### src/rtl/uart_word_receiver.sv
// uart_word_receiver
//   Serial-load front end. Receives 8N1 UART bytes on Rx_Serial, packs each
//   group of 4 accepted bytes into a 32-bit word (first byte in [31:24]) and
//   presents it with a one-cycle strobe and a 0-based word index. Raises done
//   once MAX_WORDS words have been strobed. Active only while en is high.
//
//   Output protocol: word_valid is a single-cycle strobe with no back-pressure.
//   word_data/word_addr are valid in the strobe cycle and hold until the next
//   strobe. frame_err is a single-cycle pulse and never coincides with
//   word_valid.
//
// Ports
//   clk        in   system clock, rising edge
//   reset      in   synchronous, active-low reset
//   en         in   load enable; low = idle and clear progress
//   Rx_Serial  in   asynchronous serial input, idle high
//   word_valid out  one-cycle strobe for word_data/word_addr
//   word_data  out  assembled 32-bit word
//   word_addr  out  index of the strobed word
//   frame_err  out  one-cycle pulse on a bad stop bit
//   done       out  high once MAX_WORDS words have been strobed
module uart_word_receiver #(
  parameter int CLKS_PER_BIT = 10417,
  parameter int ADDR_BIT     = 8,
  parameter int MAX_WORDS    = 256
) (
  input  logic                clk,
  input  logic                reset,
  input  logic                en,
  input  logic                Rx_Serial,
  output logic                word_valid,
  output logic [31:0]         word_data,
  output logic [ADDR_BIT-1:0] word_addr,
  output logic                frame_err,
  output logic                done
);

  localparam int CW  = $clog2(CLKS_PER_BIT);
  localparam int WCW = ADDR_BIT + 1;
  localparam logic [CW-1:0]  HALF_C = CW'(CLKS_PER_BIT / 2);
  localparam logic [CW-1:0]  LAST_C = CW'(CLKS_PER_BIT - 1);
  localparam logic [WCW-1:0] MAX_C  = WCW'(MAX_WORDS);

  // S_WAIT holds off after a bad stop bit until the line returns high, so a
  // held-low line is not mistaken for a new start bit.
  typedef enum logic [2:0] {S_IDLE, S_START, S_DATA, S_STOP, S_WAIT} state_t;

  state_t             state_q, state_d;
  logic               rx_meta_q, rx_s_q;
  logic [CW-1:0]      cnt_q, cnt_d;
  logic [2:0]         bit_idx_q, bit_idx_d;
  logic [7:0]         rx_byte_q, rx_byte_d;
  logic [23:0]        shift_q, shift_d;
  logic [1:0]         byte_cnt_q, byte_cnt_d;
  logic [WCW-1:0]     word_cnt_q, word_cnt_d;
  logic               word_valid_q, word_valid_d;
  logic [31:0]        word_data_q, word_data_d;
  logic [ADDR_BIT-1:0] word_addr_q, word_addr_d;
  logic               frame_err_q, frame_err_d;
  logic               done_q, done_d;

  always_comb begin
    state_d      = state_q;
    cnt_d        = cnt_q;
    bit_idx_d    = bit_idx_q;
    rx_byte_d    = rx_byte_q;
    shift_d      = shift_q;
    byte_cnt_d   = byte_cnt_q;
    word_cnt_d   = word_cnt_q;
    word_valid_d = 1'b0;
    word_data_d  = word_data_q;
    word_addr_d  = word_addr_q;
    frame_err_d  = 1'b0;
    done_d       = done_q;

    // Word count advances in the strobe cycle, so done appears one cycle later.
    if (word_valid_q) begin
      word_cnt_d = word_cnt_q + WCW'(1);
      if (word_cnt_q + WCW'(1) == MAX_C) done_d = 1'b1;
    end

    case (state_q)
      S_IDLE: begin
        if (!rx_s_q) begin
          state_d = S_START;
          cnt_d   = '0;
        end
      end
      S_START: begin
        if (cnt_q == HALF_C) begin
          cnt_d     = '0;
          bit_idx_d = '0;
          state_d   = rx_s_q ? S_IDLE : S_DATA;
        end else begin
          cnt_d = cnt_q + CW'(1);
        end
      end
      S_DATA: begin
        if (cnt_q == LAST_C) begin
          cnt_d     = '0;
          rx_byte_d = {rx_s_q, rx_byte_q[7:1]};
          bit_idx_d = bit_idx_q + 3'd1;
          if (bit_idx_q == 3'd7) state_d = S_STOP;
        end else begin
          cnt_d = cnt_q + CW'(1);
        end
      end
      S_STOP: begin
        if (cnt_q == LAST_C) begin
          cnt_d = '0;
          if (rx_s_q) begin
            state_d    = S_IDLE;
            shift_d    = {shift_q[15:0], rx_byte_q};
            byte_cnt_d = byte_cnt_q + 2'd1;
            if (byte_cnt_q == 2'd3 && !done_q) begin
              word_data_d  = {shift_q, rx_byte_q};
              word_addr_d  = word_cnt_q[ADDR_BIT-1:0];
              word_valid_d = 1'b1;
            end
          end else begin
            state_d     = S_WAIT;
            frame_err_d = 1'b1;
            byte_cnt_d  = '0;
          end
        end else begin
          cnt_d = cnt_q + CW'(1);
        end
      end
      S_WAIT: begin
        if (rx_s_q) state_d = S_IDLE;
      end
      default: state_d = S_IDLE;
    endcase

    if (!en) begin
      state_d      = S_IDLE;
      byte_cnt_d   = '0;
      word_cnt_d   = '0;
      done_d       = 1'b0;
      word_valid_d = 1'b0;
      frame_err_d  = 1'b0;
    end
  end

  always_ff @(posedge clk) begin
    if (!reset) begin
      rx_meta_q    <= 1'b1;
      rx_s_q       <= 1'b1;
      state_q      <= S_IDLE;
      cnt_q        <= '0;
      bit_idx_q    <= '0;
      rx_byte_q    <= '0;
      shift_q      <= '0;
      byte_cnt_q   <= '0;
      word_cnt_q   <= '0;
      word_valid_q <= 1'b0;
      word_data_q  <= '0;
      word_addr_q  <= '0;
      frame_err_q  <= 1'b0;
      done_q       <= 1'b0;
    end else begin
      rx_meta_q    <= Rx_Serial;
      rx_s_q       <= rx_meta_q;
      state_q      <= state_d;
      cnt_q        <= cnt_d;
      bit_idx_q    <= bit_idx_d;
      rx_byte_q    <= rx_byte_d;
      shift_q      <= shift_d;
      byte_cnt_q   <= byte_cnt_d;
      word_cnt_q   <= word_cnt_d;
      word_valid_q <= word_valid_d;
      word_data_q  <= word_data_d;
      word_addr_q  <= word_addr_d;
      frame_err_q  <= frame_err_d;
      done_q       <= done_d;
    end
  end

  assign word_valid = word_valid_q;
  assign word_data  = word_data_q;
  assign word_addr  = word_addr_q;
  assign frame_err  = frame_err_q;
  assign done       = done_q;

endmodule

### config.mk
export PLATFORM = asap7
export DESIGN_NAME = uart_word_receiver
export DESIGN_NICKNAME = d
export VERILOG_FILES = /design/src/rtl/uart_word_receiver.sv
export SDC_FILE = /design/constraint.sdc
export NUM_CORES = 1
export LEC_CHECK = 0
export ABC_AREA = 1
export ABC_CLOCK_PERIOD_IN_PS = 565
export BUFFER_PORTS_ARGS = -buffer_cell BUFx2_ASAP7_75t_R
export CAP_MARGIN = 20
export CORE_MARGIN = 2
export CORE_UTILIZATION = 40
export CORNER = WC
export CTS_BUF_LIST = BUFx4_ASAP7_75t_R BUFx8_ASAP7_75t_R
export DETAILED_ROUTE_END_ITERATION = 8
export HOLD_SLACK_MARGIN = 5.0
export SETUP_SLACK_MARGIN = 50.0
export SKIP_LAST_GASP = 1
export SYNTH_ARGS = -nofsm -noshare
export SYNTH_HDL_FRONTEND = slang
export SYNTH_SLANG_ARGS = --single-unit
### constraint.sdc
# times in ps, capacitances in fF
create_clock -name clk -period 565 [get_ports clk]
set_input_delay 84.75 -clock clk [delete_from_list [all_inputs] [get_ports clk]]
set_output_delay 84.75 -clock clk [all_outputs]
set_load 2 [all_outputs]
**After elaboration in Yosys (flattened, before gate mapping)**

Index checks and enable logic that the tools add are counted.

- Muxes and demuxes: 19
- Reduce and logical (&&, ||, !) cells: 17
- Equal/unequal tests: 15
- Add/sub/neg operators: 4

Operators with widths:

| operator | number |
|---|---|
| 14-bit 2-to-1 mux | 3 |
| 14-bit case mux with 3 select lines | 1 |
| 3-bit 2-to-1 mux | 9 |
| 3-bit case mux with 5 select lines | 1 |
| 14-bit by 1-bit adder with 14-bit output, second input constant | 1 |
| 14-bit by 13-bit == test with 1-bit output, second input constant | 1 |
| 14-bit == test, second input constant | 1 |
| 2-bit != test, second input constant | 6 |
| 2-bit AND reduction | 5 |
| 9-bit by 1-bit adder with 9-bit output, second input constant | 1 |
| 9-bit == test, second input constant | 1 |
| 4-bit AND reduction | 2 |
| 3-bit by 2-bit == test with 1-bit output, second input constant | 2 |
| 3-bit == test, second input constant | 2 |
| 3-bit case mux with 2 select lines | 1 |
| 3-bit AND reduction | 2 |
| 6-bit AND reduction | 1 |
| 5-bit AND reduction | 1 |
| 2-bit 2-to-1 mux | 2 |
| 3-bit by 1-bit adder with 3-bit output, second input constant | 1 |
| 3-bit by 1-bit == test with 1-bit output, second input constant | 1 |
| 3-bit zero test | 1 |
| 3-bit nonzero test | 1 |
| 2-bit by 1-bit adder with 2-bit output, second input constant | 1 |
| other kinds (6) | 7 |

- Register bits after elaboration: 108
- Input bits: 4

**Depth between registers and ports, before layout**

Gate-level depths: netlist of run 1.

- Depth after elaboration: 4
- Mapped depth: 9

**Worst setup path before layout of run 1**

Ideal clock, no wire load.

- Path type: register to register
- From: register cnt_q[7]
- To: register shift_q[1]
- Cell stages (with the launch flop): 10
- Path buffers: 1
- Clock period less this slack: 422.2 ps
- Library setup time: 30.0 ps
- Slack: 142.8 ps
- Data arrival time: 392.2 ps
- Data required time: 535.0 ps
- Cells stage by stage: DFFHQNx1 INVx4 NAND2x2 NOR2x2 NAND2x2 NOR2x2 NAND3x2 BUFx12f OAI21x1 AOI21x1

- Word-level cells in the longest chain between the ends: 2

RTL lines:

| element | RTL line | text |
|---|---|---|
| start: declaration | 50 | `logic [CW-1:0] cnt_q, cnt_d;` |
| start signal: assignment | 165 | `cnt_q <= cnt_d;` |
| 14-bit == test | 109 | `if (cnt_q == LAST_C) begin` |
| 3-bit AND reduction (no line) | - |  |
| end signal: assignment | 168 | `shift_q <= shift_d;` |
| end: declaration | 53 | `logic [23:0] shift_q, shift_d;` |

No other way between the ends.
A chain may end at the register's enable or synchronous reset.

**Worst setup path after layout of run 1**

- From: register cnt_q[7]
- To: register shift_q[19]

Same word-level chain as after synthesis.

==> results of run 1 <==
worst max-delay path, cell delays in order, from the launching register on:
cell and delay, ps:
DFFHQNx1_ASAP7_75t_R 132, INVx4_ASAP7_75t_R 28, NAND2x2_ASAP7_75t_R 32, NOR2x2_ASAP7_75t_R 27, NAND2x2_ASAP7_75t_R 25, NOR2x2_ASAP7_75t_R 39
NAND3x2_ASAP7_75t_R 27, BUFx5_ASAP7_75t_R 70, OAI21x1_ASAP7_75t_R 37, AOI21x1_ASAP7_75t_R 28
registers in the layout, indices dropped and copies added, names as in the netlist:
register,flops
state_q,3
rx_byte_q,8
word_addr,8
byte_cnt_q,2
word_valid,1
word_data,32
shift_q,24
bit_idx_q,3
rx_s_q,1
cnt_q,14
done,1
word_cnt_q,9
rx_meta_q,1
frame_err,1
final timing paths:
path | to | depth (start not counted) | from | slack, ps
max | shift_q[19]$_SDFFE_PN0P_ | 9 | cnt_q[7]$_SDFFE_PN0P_ | 90
min | rx_meta_q$_SDFF_PN1_ | 3 | Rx_Serial | 41
max reg2reg | shift_q[19]$_SDFFE_PN0P_ | 9 | cnt_q[7]$_SDFFE_PN0P_ | 90
min reg2reg | rx_s_q$_SDFF_PN1_ | 1 | rx_meta_q$_SDFF_PN1_ | 63
metal layers:
layer	up-vias	track usage
M2	2764	0.117
M7	-	0
M5	0	0.0120
M1	2016	-
M4	30	0.0226
M6	0	0
M3	113	0.105
layout make-up:
type                            instances  share of cell area
Tap cell                              104              0.0345
Sequential cell                       108               0.359
Timing Repair Buffer                   57              0.0491
Clock inverter                          6              0.0118
Multi-Input combinational cell        356               0.472
Clock buffer                           10              0.0116
Inverter                              120              0.0624
report_power, final:
group,switching [uW],internal (uW)
Clock,65.2,31.8
Combinational,11.2,3.95
Sequential,0.652,177
Yosys cell counts (3+ instances only):
master | instances | area (sq um)
OR3x1_ASAP7_75t_R | 3 | 0.262
BUFx2_ASAP7_75t_R | 10 | 0.729
BUFx6f_ASAP7_75t_R | 5 | 0.729
OA21x2_ASAP7_75t_R | 7 | 0.714
NAND2x2_ASAP7_75t_R | 7 | 1.02
AO21x1_ASAP7_75t_R | 10 | 0.875
INVx2_ASAP7_75t_R | 5 | 0.292
NAND2x1_ASAP7_75t_R | 34 | 2.97
BUFx3_ASAP7_75t_R | 5 | 0.437
OAI21x1_ASAP7_75t_R | 53 | 6.18
NOR2x1_ASAP7_75t_R | 45 | 3.94
AND3x1_ASAP7_75t_R | 14 | 1.22
NAND3x2_ASAP7_75t_R | 3 | 0.875
XOR2x2_ASAP7_75t_R | 6 | 0.962
AND2x2_ASAP7_75t_R | 11 | 0.962
NAND3x1_ASAP7_75t_R | 25 | 4.01
BUFx12f_ASAP7_75t_R | 5 | 1.31
DFFHQNx1_ASAP7_75t_R | 108 | 31.5
INVx1_ASAP7_75t_R | 111 | 4.86
AOI211x1_ASAP7_75t_R | 8 | 1.40
AOI21x1_ASAP7_75t_R | 103 | 12.0
NOR2x2_ASAP7_75t_R | 14 | 2.04
cells by family after synthesis:
kind of cell    after synthesis  synth area share
simple gates                164             0.226
xor+xnor                      8            0.0156
flops                       108             0.384
compound gates              184             0.263
buf+inv                     148             0.111
cells in the final DEF, fill, tap and decap left out, drive strengths merged:
cell	count
INV	124
OR3	3
AOI22	1
NOR3	3
AND3	15
DFFHQN	108
XNOR2	2
XOR2	6
OR2	1
OA21	7
AND2	12
AO22	1
OAI21	53
NOR2	59
CKINVDC	2
AOI211	8
NAND2	41
AO21	10
AND4	2
AOI21	103
NAND3	28
BUF	67
OAI22	1
metrics by stage:
step	area [sq um]	setup slack [ps]	util	power, uW
after floorplan	82.1	143	-	201
after global placement	85.7	108	0.428	202
after detailed placement	85.7	100	0.428	202
after CTS	87.8	90.4	0.438	293
after global routing	87.8	68.0	0.439	299
final	87.8	89.7	0.439	291
repair_timing:
action                    in CTS  in global routing
hold endpoints to repair       0                  1
hold buffers                   0                  1
setup buffers                  0                  0
==> results.py, run 1 <==
metrics = {
    "clock_tree": {
        "cts_resized": 0,
        "clk-insertion-delay-late_ps": 101,
        "cts_buffer_depth": 2,
        "htreeDepth": 3,
        "numCtsBuffers": 9,
        "cts.root.buffer_cell": "BUFx4_ASAP7_75t_R",
        "clock_sink_count": 108,
        "tritoncts": "done",
        "clk_pin_slew_worst_paths_ps": 51,
    },
    "logic_synthesis": {
        "post_synth.cell_area_avg_sq_um": 0.134,
        "postSynth.asyncResetShare": 0,
        "post_syn_nets": 616,
        "postSynthRegisterBits": 108,
        "sequential_share_of_the_synthesized_area": 0.384,
        "syn-cell-area_sq_um": 82.1,
        "ys_types": 36,
        "cell_count_after_synthesis": 612,
        "synthesis.yosys.warnings": 1,
        "synth_top_flop_cell": "DFFHQNx1_ASAP7_75t_R",
    },
    "global_routing": {
        "number_of_global_route_vias_before_repair": 4773,
        "grt_first_pass_wirelength_mm": 2.34,
        "grt_max_degree": 29,
        "groute.usage.overall": 0.0529,
        "globalRouteOverflowTotal": 0,
    },
    "worst_setup_path": {
        "worst_ep_arrival_time_ps": 552,
        "crit_path_end_kind": "register",
        "critical_path.startpoint_type": "register",
        "required_ps": 642,
        "setup.worst_path.class": "register to register",
        "crit_path_max_fanout": 25,
    },
    "placed_design": {
        "placedCellCount": 744,
        "port_buffers": 46,
        "gp_routability_congestion": 0.549,
        "place_hpwl_mm": 1.07,
    },
    "die": {
        "fp.dieArea_sq_um": 336,
        "floorplan.die.width_microns": 18.3,
        "core_region_area_sq_um": 200,
        "floorplan.rows": 52,
        "io_pins": 47,
        "floorplan.die.height_microns": 18.3,
        "floorplan.initialDensity": 0.410,
    },
    "finish": {
        "drive_gt1_frac": 0.207,
        "layout.nets": 656,
        "final-seq-area_sq_um": 31.5,
        "syn_to_final_growth_pct": 7.04,
        "fillerInstances": 1033,
        "footprint_of_the_multi_input_gates_sq_um": 41.5,
        "layout.cells.non_filler": 761,
        "num_antenna_cells": 0,
    },
    "route": {
        "topRoutingLayerUsed": "M5",
        "m4_wirelength_microns": 85,
        "wl_per_cell_microns": 1.88,
        "m3RoutedLength_microns": 700,
        "drt-m2-wl_microns": 620,
        "routed_wl_mm": 1.43,
        "antenna_violating_nets_post_route": 0,
        "drc_errors": 0,
        "routed_via_density": 6.47,
        "number_of_vias_in_the_routed_layout": 4923,
        "drt_first_pass_iters": 4,
        "drtIter0Drc": 66,
    },
    "sta": {
        "worst_slew_pin_slew_ps": 251,
        "fin_setup_tns_ps": 0,
        "post-route-period-util": 0.841,
        "timing.final.crit_period_ps": 475,
        "worst_slew_margin_rel": 0.216,
        "finClkSkew_ps": 8.76,
        "final_max_slew_viols": 0,
        "achievable_clock_frequency_ghz": 2.10,
        "timing.hold.ws_ps": 40.7,
        "finalSetupViolations": 0,
        "rsz0062_at_grt": "no",
        "hold_violations": 0,
    },
    "hold_path": {
        "holdCritPathClass": "input port to register",
    },
    "run": {
        "max_cap_violations": 0,
    },
    "power": {
        "worst_ir_drop_vdd_mv": 1.61,
        "powerDensity_mw_per_mm2": 3310,
        "power.leakage_uw": 1.07,
    },
    "outcome": {
        "outcome": "complete, no violations",
    },
}
No activity file was read; power rests on OpenSTA's default activity.
==> run 2, diff against run 1 <==
- ABC_CLOCK_PERIOD_IN_PS: 565 -> 480
- clock period: 565 -> 480 ps (I/O delays scaled with it)
==> run 2 against run 1 <==
  * Final cell count is 6.0% higher
  * Die area stayed put
  * Highest routed layer unchanged
  * Fmax is 13% higher
  * Flip-flop and latch count stayed put
  * Clock power is 18% higher
==> results.py, run 2 (synthesized netlist as in run 1, its figures left out) <==
metrics = {
    "sta": {
        "achievable_clock_frequency_ghz": 2.37,
        "worst_slew_margin_rel": 0.315,
        "fin_setup_tns_ps": 0,
        "finalSetupViolations": 0,
        "hold_violations": 0,
        "final_max_slew_viols": 0,
        "timing.final.crit_period_ps": 422,
        "worst_slew_pin_slew_ps": 219,
        "final.setup.worst_slack_ps": 57.6,
        "finClkSkew_ps": 9.03,
        "rsz0062_at_grt": "yes",
        "post-route-period-util": 0.880,
    },
    "worst_setup_path": {
        "cp_cell_sequence": "NOR2x1 > NAND2x1 > NOR2x1 > AND4x2 > INVx2 > BUFx2 > AOI21x1",
        "worst_path_max_delay_cell": "DFFHQNx1_ASAP7_75t_R",
        "path_delay_family": "simple AND/OR/NAND/NOR gates",
        "cp-startpoint": "cnt_q[11]$_SDFFE_PN0P_",
        "worst_ep_arrival_time_ps": 500,
        "crit_path_max_fanout": 10,
        "setup.worst_path.class": "register to register",
        "critical_path.max_stage_delay_ps": 111,
        "buf_inv_stages_crit_path": 2,
        "critPathMostFrequentCell": "NOR2x1_ASAP7_75t_R",
        "crit_path_end_kind": "register",
        "critical_path.startpoint_type": "register",
        "required_ps": 557,
        "timing.rr.start": "cnt_q[11]$_SDFFE_PN0P_",
    },
    "die": {
        "floorplan.rows": 52,
        "floorplan.die.height_microns": 18.3,
        "floorplan.die.width_microns": 18.3,
        "io_pins": 47,
        "fp.dieArea_sq_um": 336,
        "core_region_area_sq_um": 200,
        "floorplan.initialDensity": 0.410,
    },
    "placed_design": {
        "gp_routability_congestion": 0.532,
        "placedCellCount": 759,
        "port_buffers": 46,
        "place_hpwl_mm": 1.10,
        "preCtsSetupSlack_ps": 30.9,
    },
    "clock_tree": {
        "clock_sink_count": 108,
        "clk_pin_slew_worst_paths_ps": 52,
        "numCtsBuffers": 9,
        "tritoncts": "done",
        "cts_buffer_depth": 2,
        "htreeDepth": 3,
        "clk-insertion-delay-late_ps": 100,
        "cts.root.buffer_cell": "BUFx4_ASAP7_75t_R",
    },
    "route": {
        "routed_wl_mm": 1.45,
        "drtIter0Drc": 66,
        "routed_via_density": 6.26,
        "drc_errors": 0,
        "drt_first_pass_iters": 2,
        "number_of_vias_in_the_routed_layout": 5051,
        "antenna_violating_nets_post_route": 0,
        "wl_per_cell_microns": 1.79,
    },
    "power": {
        "power.leakage_uw": 1.19,
        "total_power_uw": 345,
        "powerDensity_mw_per_mm2": 3750,
        "worst_ir_drop_vdd_mv": 1.43,
    },
    "outcome": {
        "outcome": "complete, no violations",
    },
    "hold_path": {
        "min_from": "reset",
        "holdCritPathClass": "input port to register",
    },
    "global_routing": {
        "groute.usage.overall": 0.0531,
        "globalRouteOverflowTotal": 0,
        "number_of_global_route_vias_before_repair": 4827,
        "grt_first_pass_wirelength_mm": 2.37,
        "grt_max_degree": 29,
    },
    "finish": {
        "syn_to_final_growth_pct": 12.3,
        "drive_gt1_frac": 0.263,
        "final_cell_mix": "INVx1_ASAP7_75t_R, DFFHQNx1_ASAP7_75t_R, AOI21x1_ASAP7_75t_R",
        "final_common_cell": "INVx1_ASAP7_75t_R",
        "footprint_of_the_multi_input_gates_sq_um": 41.5,
        "max_reg_flops": 32,
        "layout.nets": 702,
        "num_antenna_cells": 0,
        "layout.cells.non_filler": 807,
        "fillerInstances": 1009,
        "final-seq-area_sq_um": 31.5,
    },
    "run": {
        "max_cap_violations": 0,
    },
}
[run 2: cell count changes in the layout (fill, tap and decap cells not counted), sizes merged]
| cell | change |
|---|---|
| BUF | +46 |
[run 2: worst register-to-register path: cells and delay by family (launching register included)]
| kind | cells | stage delay [ps] |
|---|---|---|
| AOI/OAI and AO/OA | 1 | 28 |
| buffers and inverters | 2 | 81 |
| DFF | 1 | 111 |
| and+or+nand+nor | 4 | 179 |
[run 2: where the power goes]
part	switching (uW)	leakage, uW	internal, uW
sequential	0.553	0.272	208
combinational	13.9	0.885	5.90
clock	77.6	0.0288	37.6
total	92.0	1.19	252
[run 2: final cells by class]
type	instances	area share
clock inverter	6	0.0117
inverter	120	0.0597
sequential	108	0.342
multi-input combinational	356	0.451
tap	104	0.0329
timing repair buffer	103	0.0921
clock buffer	10	0.0111
[run 2: repair_timing]
action | in CTS | in global routing
hold buffers | 2 | 0
setup buffers | 11 | 19
endpoints found under the setup margin | 74 | 74
resized for setup | 2 | 7
pin swaps | 2 | 5
endpoints found under the hold margin | 2 | 0
gates cloned | 0 | 0
[run 2: stage by stage]
stage / utilization / instance area (sq um) / hold WS (ps)
after floorplan: - / 82.1 / 67.3
after global placement: 0.435 / 87.1 / 67.7
after detailed placement: 0.435 / 87.1 / 69.5
after CTS: 0.451 / 90.3 / 21.6
after global routing: 0.460 / 92.1 / 21.4
final: 0.460 / 92.1 / 24.7
[run 2: path summary, 6_finish.rpt]
check | endpoint | slack [ps] | depth (start not counted)
setup / recovery | shift_q[18]$_SDFFE_PN0P_ | 58 | 7
hold / removal | rx_s_q$_SDFF_PN1_ | 25 | 3
setup reg to reg | shift_q[18]$_SDFFE_PN0P_ | 58 | 7
hold reg to reg | rx_s_q$_SDFF_PN1_ | 59 | 1
[run 2: layer usage]
metal | global-route usage | up-vias | wire length [microns]
M7 | 0 | - | 0
M6 | 0 | 0 | 0
M5 | 0.0129 | 0 | 22
M4 | 0.0183 | 33 | 90
M3 | 0.102 | 144 | 703
M2 | 0.126 | 2767 | 631
M1 | - | 2107 | -
==> run 3, diff against run 2 <==
- CORE_UTILIZATION: 40 -> 35
==> run 3 against run 2 <==
  * Global-route usage down 0.29 points
  * Hold slack gained 7.4 ps
  * Non-clock buffer count fell by 14
  * Power down 3.5%
  * Final cell count decreased by 0.99%
  * Fmax up 0.19%
==> results.py, run 3 (synthesized netlist as in run 1, its figures left out) <==
metrics = {
    "worst_setup_path": {
        "setup.worst_path.class": "register to register",
        "crit_path_end_kind": "register",
        "critical_path.startpoint_type": "register",
        "cp_cell_sequence": "NOR2x1 > NAND2x1 > NOR2x1 > AND4x1 > BUFx6f > AOI21x1 > AOI21x1",
        "worst_path_max_delay_cell": "DFFHQNx1_ASAP7_75t_R",
        "worst_ep_arrival_time_ps": 498,
        "critical_path.max_stage_delay_ps": 107,
        "crit_path_max_fanout": 24,
        "required_ps": 556,
    },
    "sta": {
        "timing.final.crit_period_ps": 422,
        "fin_setup_tns_ps": 0,
        "rsz0062_at_grt": "yes",
        "worst_slew_margin_rel": 0.300,
        "finClkSkew_ps": 7.50,
        "worst_slew_pin_slew_ps": 224,
        "finalSetupViolations": 0,
        "timing.hold.ws_ps": 32.1,
        "achievable_clock_frequency_ghz": 2.37,
        "post-route-period-util": 0.878,
        "hold_violations": 0,
        "final_max_slew_viols": 0,
    },
    "route": {
        "antenna_violating_nets_post_route": 0,
        "drt_first_pass_iters": 2,
        "routed_via_density": 6.28,
        "drc_errors": 0,
        "number_of_vias_in_the_routed_layout": 5019,
        "wl_per_cell_microns": 1.88,
        "m3RoutedLength_microns": 730,
        "drt-m2-wl_microns": 634,
        "drtIter0Drc": 52,
        "routed_wl_mm": 1.51,
        "m4_wirelength_microns": 106,
    },
    "placed_design": {
        "gp_routability_congestion": 0.532,
        "port_buffers": 46,
        "placedCellCount": 762,
        "place_hpwl_mm": 1.12,
    },
    "global_routing": {
        "grt_max_degree": 29,
        "grt_first_pass_wirelength_mm": 2.44,
        "groute.usage.overall": 0.0502,
        "globalRouteOverflowTotal": 0,
        "number_of_global_route_vias_before_repair": 4849,
    },
    "finish": {
        "max_reg_flops": 32,
        "syn_to_final_growth_pct": 10.7,
        "drive_gt1_frac": 0.246,
        "final_common_cell": "INVx1_ASAP7_75t_R",
        "layout.cells.non_filler": 799,
        "fin_util": 0.394,
        "layout.nets": 688,
        "num_antenna_cells": 0,
        "final_cell_mix": "INVx1_ASAP7_75t_R, DFFHQNx1_ASAP7_75t_R, AOI21x1_ASAP7_75t_R",
    },
    "hold_path": {
        "holdCritPathClass": "input port to register",
    },
    "die": {
        "core_region_area_sq_um": 230,
        "floorplan.die.width_microns": 19.3,
        "floorplan.rows": 56,
        "floorplan.die.height_microns": 19.3,
        "io_pins": 47,
        "floorplan.initialDensity": 0.356,
        "fp.dieArea_sq_um": 373,
    },
    "power": {
        "worst_ir_drop_vdd_mv": 1.36,
        "power.leakage_uw": 1.16,
        "powerDensity_mw_per_mm2": 3670,
    },
    "clock_tree": {
        "cts_buffer_depth": 2,
        "clock_sink_count": 108,
        "numCtsBuffers": 9,
        "clk-insertion-delay-late_ps": 99,
        "clk_pin_slew_worst_paths_ps": 48,
        "tritoncts": "done",
        "cts.root.buffer_cell": "BUFx4_ASAP7_75t_R",
        "htreeDepth": 3,
    },
    "run": {
        "max_cap_violations": 0,
    },
    "outcome": {
        "outcome": "complete, no violations",
    },
}
run 3: cell count changes in the layout (fill, tap and decap cells not counted), moves of 2 or more:
cell and change:
AND3x1_ASAP7_75t_R -2, AND3x2_ASAP7_75t_R +2, BUFx2_ASAP7_75t_R -13, INVx5_ASAP7_75t_R -2
run 3: power breakdown:
part           leakage (uW)  switching (uW)  internal, uW
Sequential            0.272           0.554           208
Combinational         0.863            13.8          5.09
Clock                0.0229            68.4          35.4
run 3: routing by layer:
layer  GRT usage  share of wire  vias up
M1             -              -     2077
M2         0.111           0.42     2755
M3         0.100           0.48      158
M4        0.0234          0.070       29
M5       0.00890          0.023        0
M6             0              0        0
M7             0              0        -
run 3: path summary, 6_finish.rpt:
path,from,end,slack [ps],cells past startpoint
hold reg to reg,rx_meta_q$_SDFF_PN1_,rx_s_q$_SDFF_PN1_,65,1
hold / removal,en,word_cnt_q[5]$_SDFFE_PN0P_,32,3
setup / recovery,cnt_q[13]$_SDFFE_PN0P_,word_data[1]$_SDFFE_PN0P_,58,7
setup reg to reg,cnt_q[13]$_SDFFE_PN0P_,word_data[1]$_SDFFE_PN0P_,58,7
run 3: what timing repair did:
action,CTS,global route
pin swaps,2,4
hold endpoints to repair,1,0
hold buffers,1,0
gates resized for setup,1,8
setup endpoints to repair,76,83
setup buffers,12,10
run 3: through the flow:
step | power (uW) | worst slack (ps) | area (sq um)
after CTS | 335 | 49.5 | 89.9
final | 333 | 58.4 | 90.8
after global routing | 342 | 47.7 | 90.8
after detailed placement | 238 | 36.8 | 87.0
after floorplan | 237 | 57.8 | 82.1
after global placement | 238 | 39.6 | 87.0
run 3: layout make-up:
cell class | instances | area (sq um)
Inverter | 120 | 5.51
Clock inverter | 3 | 0.496
Tap cell | 112 | 3.27
Multi-Input combinational cell | 356 | 41.5
Clock buffer | 11 | 1.12
Fill cell | 1129 | 139
Sequential cell | 108 | 31.5
Timing Repair Buffer | 89 | 7.45
run 3: worst max-delay path: cells and delay by family (launching register included):
| kind | cells | cell delay, ps |
|---|---|---|
| DFF | 1 | 107 |
| and+or+nand+nor | 4 | 174 |
| AOI/OAI and AO/OA | 2 | 49 |
| buffers and inverters | 1 | 60 |
